--- config.mk ---
export PLATFORM = ihp-sg13g2
export DESIGN_NAME = mul_hilo_stage
export DESIGN_NICKNAME = d
export VERILOG_FILES = /design/src/rtl/mul_hilo_stage_pkg.sv /design/src/rtl/mul_hilo_stage.sv
export SDC_FILE = /design/constraint.sdc
export NUM_CORES = 1
export LEC_CHECK = 0
export BUFFER_PORTS_ARGS = -buffer_cell sg13g2_buf_2
export CAP_MARGIN = 20
export CORE_MARGIN = 35
export CORE_UTILIZATION = 45
export CTS_BUF_LIST = sg13g2_buf_8
export DETAILED_ROUTE_END_ITERATION = 7
export PLACE_DENSITY = 0.8
export REMOVE_ABC_BUFFERS = 1
export SETUP_SLACK_MARGIN = 0.3
export SLEW_MARGIN = 40
export SYNTH_ARGS = -nofsm -noshare
export SYNTH_HDL_FRONTEND = slang
export SYNTH_SLANG_ARGS = --single-unit
--- constraint.sdc ---
create_clock -name clock -period 1.2 [get_ports clock]
set_clock_uncertainty 0.2 [all_clocks]
set_input_delay 0.06 -clock clock [delete_from_list [all_inputs] [get_ports clock]]
set_output_delay 0.06 -clock clock [all_outputs]
set_load 0.03 [all_outputs]
--- src/rtl/mul_hilo_stage_pkg.sv ---
// Shared constants and state encoding for the multiplier HI/LO stage.
// Reused by the multiplier and the datapath top level.
package mul_hilo_stage_pkg;

    localparam int unsigned DEFAULT_WIDTH      = 32;
    localparam int unsigned DEFAULT_MUL_CYCLES = 2;
    localparam int unsigned CNT_W              = 4;

    typedef enum logic [1:0] {
        IDLE = 2'd0,
        WAIT = 2'd1,
        DONE = 2'd2
    } state_e;

endpackage

--- src/rtl/mul_hilo_stage.sv ---
// Holds operands stable for the external combinational multiplier, captures
// the product into HI/LO and services direct mthi/mtlo-style writes.
module mul_hilo_stage
    import mul_hilo_stage_pkg::*;
#(
    parameter int unsigned WIDTH      = DEFAULT_WIDTH,
    parameter int unsigned MUL_CYCLES = DEFAULT_MUL_CYCLES
) (
    input  logic               clock,
    input  logic               clear_n,
    input  logic               start,
    input  logic [WIDTH-1:0]   x_in,
    input  logic [WIDTH-1:0]   y_in,
    output logic [WIDTH-1:0]   mul_x,
    output logic [WIDTH-1:0]   mul_y,
    input  logic [2*WIDTH-1:0] mul_rslt,
    input  logic               hi_wr,
    input  logic               lo_wr,
    input  logic [WIDTH-1:0]   bus_in,
    output logic [WIDTH-1:0]   hi_out,
    output logic [WIDTH-1:0]   lo_out,
    output logic               busy,
    output logic               done
);

    state_e           state, state_nxt;
    logic [CNT_W-1:0] cnt, cnt_nxt;
    logic [WIDTH-1:0] mul_x_nxt, mul_y_nxt, hi_nxt, lo_nxt;

    // State and datapath registers
    always_ff @(posedge clock or negedge clear_n) begin
        if (!clear_n) begin
            state  <= IDLE;
            cnt    <= '0;
            mul_x  <= '0;
            mul_y  <= '0;
            hi_out <= '0;
            lo_out <= '0;
        end else begin
            state  <= state_nxt;
            cnt    <= cnt_nxt;
            mul_x  <= mul_x_nxt;
            mul_y  <= mul_y_nxt;
            hi_out <= hi_nxt;
            lo_out <= lo_nxt;
        end
    end

    // Next-state: DONE accepts start/writes like IDLE; WAIT ignores both
    always_comb begin
        state_nxt = state;
        cnt_nxt   = cnt;
        mul_x_nxt = mul_x;
        mul_y_nxt = mul_y;
        hi_nxt    = hi_out;
        lo_nxt    = lo_out;
        case (state)
            IDLE, DONE: begin
                if (hi_wr) hi_nxt = bus_in;
                if (lo_wr) lo_nxt = bus_in;
                if (start) begin
                    mul_x_nxt = x_in;
                    mul_y_nxt = y_in;
                    cnt_nxt   = CNT_W'(MUL_CYCLES - 1);
                    state_nxt = WAIT;
                end else begin
                    state_nxt = IDLE;
                end
            end
            WAIT: begin
                if (cnt != '0) begin
                    cnt_nxt = cnt - CNT_W'(1);
                end else begin
                    hi_nxt    = mul_rslt[2*WIDTH-1:WIDTH];
                    lo_nxt    = mul_rslt[WIDTH-1:0];
                    state_nxt = DONE;
                end
            end
            default: state_nxt = IDLE;
        endcase
    end

    assign busy = (state == WAIT);
    assign done = (state == DONE);

endmodule

# After elaboration in Yosys (flattened, before gate mapping)
# Cells that the tools add are included.
classes:
  add_sub_neg: 1
  eq_ne: 7
  n_mux: 12
  reduce_logical: 8
op_table:
  columns: ["cell", "count"]
  rows:
  - ["32-bit two-way mux", 4]
  - ["32-bit case mux with 2 select lines", 2]
  - ["3-bit AND reduction", 3]
  - ["4-bit two-way mux", 2]
  - ["2-bit inequality test (second input constant)", 4]
  - ["4-bit case mux with 2 select lines", 1]
  - ["2-bit case mux with 2 select lines", 1]
  - ["4-bit nonzero test", 1]
  - ["4-bit by 1-bit subtractor with 4-bit output (second input constant)", 1]
  - ["2-bit by 1-bit equality test with 1-bit output (second input constant)", 1]
  - ["2-bit equality test (second input constant)", 1]
  - ["2-bit zero test", 1]
  - ["2-bit two-way mux", 1]
  - ["2-bit by 1-bit inequality test with 1-bit output (second input constant)", 1]
  - ["2-bit AND reduction", 1]
  - ["2-bit nonzero test", 1]
  - ["2-bit OR reduction", 1]
  - ["1-bit two-way mux", 1]
word_totals:
  register_bits: 134
  inputBits: 165
  elab_cells: 34

# Depth between registers and ports, before layout
# Gate-level depths: netlist (run 1).
depth:
  depth_word: 4
  ltp_mapped: 8
  ltp_nobuf: 4

# Least setup slack after synthesis (run 1)
# OpenSTA, ideal clock, no wires.
synth_path:
  kind: "reg-to-reg"
  startpoint: "reg state[0]"
  endpoint: "reg hi_out[0]"
  setup_ps: 138
  arrival_time_ps: 829
  required_ps: 862
  slack_ps: 33
  path_stages_with_launch: 9
  path_buffers: 4
  period_less_slack_ps: 1167
  cell_sequence: "dfrbpq_1 buf_8 nand2b_2 inv_4 nand3_1 buf_4 buf_16 buf_16 a221oi_1"
synth_lines:
  columns: ["item", "line", "rtl"]
  rows:
  - ["start, declared", "mul_hilo_stage.sv:26", "state_e state, state_nxt;"]
  - ["start signal, assigned", "mul_hilo_stage.sv:40", "state <= state_nxt;"]
  - ["2-bit by 1-bit equality test with 1-bit output *", null, null]
  - ["net busy", "mul_hilo_stage.sv:22", "output logic busy,"]
  - ["2-bit inequality test (no line) / 2-bit nonzero test (equally long branches)", null, null]
  - ["3-bit AND reduction (no line)", null, null]
  - ["end signal, assigned", "mul_hilo_stage.sv:44", "hi_out <= hi_nxt;"]
  - ["end, declared", "mul_hilo_stage.sv:20", "output logic [WIDTH-1:0] hi_out,"]
# Mark *: on every way through the listed nets, which the timed path passes. The rest lies on a longest branch.
# A chain may end at the register's enable or synchronous reset.

# Worst setup path after layout (run 1)
layout_path:
  startpoint: "reg state[1]"
  endpoint: "reg hi_out[25]"
layout_between:
  elab_chain_cells: 4
layout_lines:
  columns: ["item", "line", "rtl"]
  rows:
  - ["2-bit equality test / 2-bit zero test (equally long branches)", "mul_hilo_stage.sv:57", "case (state)"]
  - ["2-bit OR reduction", "mul_hilo_stage.sv:57", null]
  - ["2-bit inequality test (no line) / 2-bit nonzero test (equally long branches)", null, null]
  - ["3-bit AND reduction (no line)", null, null]
# Several ways; a longest one is shown, not always the timed one.

==> results.json, run 1 <==
{
  "holdWs_ns": -0.02702,
  "cts.clk_slew.worst_paths_ns": 0.03,
  "taps": 0,
  "ys_seq_area_share_pct": 59.21,
  "critPathArrivalTime_ns": 1.23,
  "grt_usage_pct": 11.51,
  "cp-endpoint": "hi_out[25]$_DFFE_PN0P_",
  "num_io_pins": 295,
  "required_ns": 1.13,
  "viasPerCell": 6.843,
  "synth_seq_cells": 134,
  "drt_first_pass_iters": 4,
  "worst_slew_pin_slew_ns": 0.2923,
  "wire_per_inst_um": 49.53,
  "final_cell_mix": "buf_8 (211), nor2_1 (192), buf_2 (187)",
  "place.port_buffers": 294,
  "start_util_pct": 46.86,
  "ir_drop_v": 0.01511,
  "synthSimpleGateAreaFrac_pct": 14.22,
  "cp-end-kind": "flip-flop",
  "p_leak_uw": 0.4895,
  "drv_fanout": 1,
  "syn_area_um2": 11090,
  "power.total_uw": 29380,
  "fin_crit_ns": 1.302,
  "grt_pass1_vias": 7082,
  "grt_antenna_before_repair": 0,
  "syn_inst": 534,
  "grt_max_degree": 17,
  "synth_ff_type": "dfrbpq_1",
  "cts_buffer_depth": 3,
  "dpl_worst_slack_ns": -0.09948,
  "core_um2": 23660,
  "status": "finished, violations left",
  "cp_max_fo": 7,
  "synth.distinct_cells": 23,
  "die-area_um2": 51510,
  "drive_gt1_share_pct": 49.11,
  "p_per_area_nw_per_um2": 1394,
  "routed_wl_um": 55870,
  "die_height_um": 227.0,
  "numCtsBuffers": 49,
  "final_common_cell": "buf_8",
  "avgSynthCellArea_um2": 20.76,
  "cts_tree": "built",
  "synth_comb_area_leader": "simple AND/OR/NAND/NOR gates",
  "insertion_delay_ns": 0.30,
  "finalWorstSetupSlack_ns": -0.1016,
  "synth_mux_area_share_pct": 10.64,
  "place.detailed.hpwl_um": 29340,
  "final_nets": 1289,
  "clock-sinks": 134,
  "synth_compound_area_share_pct": 8.887,
  "slew_headroom_pct": 88.34,
  "drt_first_iter_violations": 851,
  "antennaDiodeCount": 0,
  "gp_congestion": 0.6204,
  "maxSlewViolCount": 0,
  "critical_path_class": "flip-flop to flip-flop",
  "ant_nets": 0,
  "hold_viol_final": 6,
  "num_vias": 7719,
  "ff2ff_setup_slack_ns": -0.10,
  "rsz0062_at_grt": "yes",
  "drc": 0,
  "ys_warn_count": 1,
  "fmax_mhz": 768.3,
  "cap_violations": 0,
  "ys_top_cells_by_area": "dfrbpq_1 (59%), nor2_1 (13%), mux2_1 (11%)",
  "htree_levels": 5,
  "final.fill_count": 533,
  "finalSetupViolations": 54,
  "startpoint": "state[1]$_DFFE_PN0P_",
  "syn_to_final_growth_pct": 90.16,
  "setup_tns_ns": -1.471,
  "overflow": 0,
  "fin_crit_sh_pct": 108.5,
  "hp-class": "primary input to flip-flop",
  "rr_worst_depth": 7,
  "placementRows": 40,
  "synth_xor_xnor_area_share_pct": 0,
  "yosysTopAreaCellShare_pct": 59.21,
  "yosysTopAreaCell": "dfrbpq_1",
  "grt_pass1_wl_um": 63900,
  "r2r-start": "state[1]$_DFFE_PN0P_",
  "multi_input_area_um2": 3790,
  "violations": "negative hold slack, max-fanout violations, negative setup slack",
  "fp.dieW_um": 227.0,
  "worstSetupStartpointType": "flip-flop",
  "register_area_um2": 6771,
  "root_buffer": "buf_8",
  "r2r_end": "hi_out[25]$_DFFE_PN0P_"
}
[state kept, by name, indices dropped and copies added, names as in the netlist]
| name | flops |
|---|---|
| lo_out | 32 |
| hi_out | 32 |
| state | 2 |
| mul_y | 32 |
| mul_x | 32 |
| cnt | 4 |
[worst min path at each step]
stage          startpoint                     end  slack, ns  depth (start not counted)
2_1_floorplan     clear_n      cnt[0]$_DFFE_PN0P_      -0.04                          0
3_3_place_gp     x_in[20]   mul_x[20]$_DFFE_PN0P_       0.05                          2
3_5_place_dp     x_in[11]   mul_x[11]$_DFFE_PN0P_       0.05                          2
4_1_cts             lo_wr   lo_out[9]$_DFFE_PN0P_      -0.05                          5
5_1_grt             lo_wr  lo_out[28]$_DFFE_PN0P_      -0.02                          5
6_report            lo_wr  lo_out[23]$_DFFE_PN0P_      -0.03                          5
[worst max-delay path, stage by stage, from the launching register on]
cell and delay, ns:
dfrbpq_1 0.17, nand2b_2 0.12, inv_4 0.04, nand3_1 0.09, buf_4 0.12, buf_4 0.10
buf_4 0.10, a221oi_1 0.19
[cell families (layout without fill, tap and decap cells)]
kind of cell           Yosys count  after routing
DFF                            134            134
and+or+nand+nor                212            212
buffers and inverters           53            647
muxes                           65             65
AOI/OAI and AO/OA               70             70
[per-layer routing]
layer	routed length (um)	vias up	global-route usage, %
Metal1	-	3161	-
Metal2	27040	3897	28.45
Metal3	22590	644	17.28
Metal4	6140	17	1.599
Metal5	90	-	0
[metrics by stage]
step,cell area (um^2),utilization (%),hold slack (ns),cells
after floorplan,10330,-,-0.04299,485
after global placement,14160,59.85,0.04902,881
after detailed placement,14160,59.85,0.05019,881
after CTS,18760,79.29,-0.04694,1116
after global routing,21080,89.10,-0.01742,1128
final,21080,89.10,-0.02702,1128
[synthesized netlist by cell type, types with 2 or more instances]
library cell and n:
a221oi_1 64, buf_4 2, and2_1 2, buf_16 6, nor2_1 196, a21oi_1 2
nand2b_1 3, nand2_1 2, o21ai_1 3, inv_1 3, buf_1 20, mux2_1 65
buf_2 13, nor2b_1 4, dfrbpq_1 134, buf_8 8
[cell type report]
class	count	area share (%)
repair buffers	588	44.13
flip-flops and latches	134	32.12
multi-input cells	347	17.98
clock buffers	49	5.482
clock inverters	6	0.1549
inverters	4	0.1291
[report_power, final]
group          switching (uW)  total (uW)  internal (uW)
registers                1550       11000           9430
clock network            1710        4710           3000
logic                    6190       13700           7510
[repair_timing]
item | 4_1_cts | 5_1_grt
hold buffers | 162 | 1
setup endpoints to repair | 143 | 381
setup buffers | 18 | 12
resized for setup | 82 | 381
endpoints found under the hold margin | 149 | 22
pin swaps | 39 | 31
No activity file was read; power rests on OpenSTA's default activity.
==> run 2: changes to the inputs <==
--- a/config.mk
+++ b/config.mk
@@ -5,14 +5,14 @@
 export SDC_FILE = /design/constraint.sdc
 export NUM_CORES = 1
 export LEC_CHECK = 0
+export ABC_AREA = 1
 export BUFFER_PORTS_ARGS = -buffer_cell sg13g2_buf_2
 export CAP_MARGIN = 20
 export CORE_MARGIN = 35
 export CORE_UTILIZATION = 45
 export CTS_BUF_LIST = sg13g2_buf_8
 export DETAILED_ROUTE_END_ITERATION = 7
-export PLACE_DENSITY = 0.8
-export REMOVE_ABC_BUFFERS = 1
+export PLACE_DENSITY = 0.79
 export SETUP_SLACK_MARGIN = 0.3
 export SLEW_MARGIN = 40
 export SYNTH_ARGS = -nofsm -noshare
==> run 2 against run 1 <==
The flow still finishes with violations (negative hold slack, max-fanout violations, negative setup slack). Sequential share of layout area fell by 2.2 points. Register-to-register slack got worse by 0.20 ns. Clock-buffer cell count did not move. Worst hold slack got worse by 0.033 ns. Fmax fell by 13%. Via count rose by 7.8%. Global-route usage fell by 0.30 points. Combinational power rose by 20%. Critical endpoint is now hi_out[18]$_DFFE_PN0P_. Largest power group unchanged.
==> results.json, run 2 <==
{
  "status": "finished, violations left",
  "violations": "negative hold slack, max-fanout violations, negative setup slack",
  "power.total_uw": 32060,
  "hold_viol_final": 2,
  "worstSetupStartpointType": "flip-flop",
  "core_um2": 24470,
  "insertion_delay_ns": 0.31,
  "critPathArrivalTime_ns": 1.47,
  "syn_area_um2": 11230,
  "syn_inst": 626,
  "start_util_pct": 45.90,
  "final_nets": 1408,
  "final.fill_count": 428,
  "place.detailed.hpwl_um": 28880,
  "p_comb_share_pct": 51.0,
  "setup_tns_ns": -12.98,
  "drt_first_iter_violations": 944,
  "grt_max_degree": 17,
  "seqPwrFrac_pct": 34.1,
  "ir_drop_v": 0.03118,
  "p_leak_uw": 0.4957,
  "die_height_um": 228.0,
  "power.switching_uw": 10640,
  "routed_wl_um": 58230,
  "grt_antenna_before_repair": 0,
  "cp-end-kind": "flip-flop",
  "ff2ff_setup_slack_ns": -0.30,
  "holdWs_ns": -0.05988,
  "drv_fanout": 1,
  "die-area_um2": 51980,
  "num_vias": 8321,
  "grt_pass1_wl_um": 62370,
  "clock-sinks": 134,
  "yosysTopAreaCell": "dfrbpq_1",
  "finalWorstSetupSlack_ns": -0.3006,
  "cts_buffer_depth": 3,
  "avgSynthCellArea_um2": 17.94,
  "slew_headroom_pct": 89.00,
  "viasPerCell": 6.662,
  "rsz0062_at_grt": "yes",
  "ys_seq_area_share_pct": 58.44,
  "drc": 0,
  "fmax_mhz": 666.4,
  "wire_per_inst_um": 46.62,
  "cts.clk_slew.worst_paths_ns": 0.03,
  "maxSlewViolCount": 0,
  "place.port_buffers": 294,
  "required_ns": 1.17,
  "fin_crit_sh_pct": 125.1,
  "synth_seq_cells": 134,
  "grt_usage_pct": 11.21,
  "cap_violations": 0,
  "synth_most_common_cell": "nand2_1",
  "syn_to_final_growth_pct": 101.5,
  "fp.dieW_um": 228.0,
  "r2r-start": "state[0]$_DFFE_PN0P_",
  "synthTopCellsByCount": "nand2_1 (173), dfrbpq_1 (134), nand3_1 (69)",
  "fin_util_pct": 92.48,
  "critical_path_class": "flip-flop to flip-flop",
  "synth_nets": 791,
  "ant_nets": 0,
  "placementRows": 41,
  "hp-class": "primary input to flip-flop",
  "min_from": "lo_wr",
  "ys_warn_count": 1,
  "synth.distinct_cells": 18,
  "p_per_area_nw_per_um2": 1416,
  "fin_crit_ns": 1.501,
  "rr_worst_depth": 10,
  "gp_congestion": 0.5807,
  "cp_max_fo": 4,
  "finalSetupViolations": 94,
  "overflow": 0,
  "layout.cells.non_filler": 1249,
  "cts_tree": "built",
  "worst_slew_pin_slew_ns": 0.2759,
  "clkPwrFrac_pct": 14.9,
  "taps": 0,
  "dp_cells": 982,
  "final_common_cell": "buf_8",
  "final_cell_mix": "buf_8 (218), buf_2 (192), dlygate4sd3_1 (161)",
  "grt_pass1_vias": 7071,
  "root_buffer": "buf_8",
  "drive_gt1_share_pct": 54.25,
  "internal_power_uw": 21420,
  "holdPathEnd": "lo_out[10]$_DFFE_PN0P_",
  "numCtsBuffers": 49,
  "r2r_end": "hi_out[18]$_DFFE_PN0P_",
  "synth_ff_type": "dfrbpq_1",
  "yosysTopAreaCellShare_pct": 58.44,
  "min_path_cells": 5,
  "ys_top_cells_by_area": "dfrbpq_1 (58%), nand2_1 (11%), mux2_1 (10%)",
  "htree_levels": 5,
  "power.share.switching_pct": 33.18,
  "drt_first_pass_iters": 4,
  "num_io_pins": 295
}
run 2: cell count changes in the layout (fill, tap and decap cells not counted), moves of 7 or more:
| cell | previous run | this run |
|---|---|---|
| a221oi_1 | 64 | 0 |
| nor2_1 | 192 | 0 |
| nand2_2 | 1 | 107 |
| nand2_1 | 1 | 69 |
| buf_8 | 211 | 218 |
| nand3_1 | 1 | 69 |
| o21ai_1 | 3 | 65 |
| buf_16 | 13 | 29 |
| inv_1 | 9 | 73 |
run 2: how the worst max path moves through the flow:
| stage | end | slack [ns] | from | depth (start not counted) |
|---|---|---|---|---|
| global placement | lo_out[18]$_DFFE_PN0P_ | -0.02 | state[0]$_DFFE_PN0P_ | 9 |
| detailed placement | lo_out[18]$_DFFE_PN0P_ | -0.03 | state[0]$_DFFE_PN0P_ | 9 |
| CTS | lo_out[18]$_DFFE_PN0P_ | -0.01 | state[0]$_DFFE_PN0P_ | 8 |
| global route | hi_out[18]$_DFFE_PN0P_ | -0.33 | state[0]$_DFFE_PN0P_ | 10 |
| finish | hi_out[18]$_DFFE_PN0P_ | -0.30 | state[0]$_DFFE_PN0P_ | 10 |
| floorplan | hi_out[10]$_DFFE_PN0P_ | -0.006 | state[0]$_DFFE_PN0P_ | 8 |
run 2: critical path: stages (launching register included):
cell      delay (ns)
dfrbpq_2        0.21
inv_4           0.04
nor2_2          0.12
nand3_1         0.16
buf_1           0.11
buf_1           0.07
buf_2           0.08
buf_8           0.09
buf_1           0.09
nand3_1         0.09
nand2_1         0.11
run 2: timing repair:
action,in CTS,in global routing
setup buffers,13,36
hold buffers,161,1
setup endpoints to repair,149,377
endpoints found under the hold margin,148,24
gates resized for setup,147,484
pin swaps,18,37
run 2: power by group through the flow:
| stage | Combinational [uW] | Sequential [uW] | Clock (uW) |
|---|---|---|---|
| after CTS | 10500 | 9850 | 4470 |
| after global placement | 8580 | 9810 | 0 |
| after detailed placement | 8680 | 9850 | 0 |
| after floorplan | 3810 | 11600 | 0 |
| final | 16400 | 10900 | 4760 |
| after global routing | 17000 | 11000 | 4910 |
run 2: area by class of cell:
cell class              instances  area [um^2]  area share (%)
clock buffers                  49         1156           5.106
clock inverters                 7        38.10          0.1683
repair buffers                607        10130           44.75
inverters                      69        391.9           1.731
diodes                          1        5.443         0.02405
flip-flops and latches        134         6773           29.92
multi-input cells             382         4140           18.29
run 2: per-stage QoR:
stage | setup WS, ns | area [um^2] | hold WS (ns)
floorplan | -0.005690 | 11520 | -0.04299
global route | -0.3300 | 22630 | -0.06325
CTS | -0.01148 | 19320 | -0.04985
finish | -0.3006 | 22630 | -0.05988
global placement | -0.01904 | 14380 | 0.05165
detailed placement | -0.03090 | 14380 | 0.05318
run 2: kinds of logic after synthesis:
logic type,share of synthesized area (%)
AND/OR/NAND/NOR,17.43
multiplexers,10.34
flip-flops,58.44
buffers and inverters,8.254
XOR/XNOR,0.1292
AO/OA/AOI/OAI,5.411
run 2: metal layers:
metal	share of wire [%]	up-vias	wire length [um]	global-route usage (%)
Metal5	0.10	-	60	0
Metal4	15	13	8638	1.817
Metal3	31	790	18050	13.25
Metal2	54	4148	31480	31.99
Metal1	-	3370	-	-
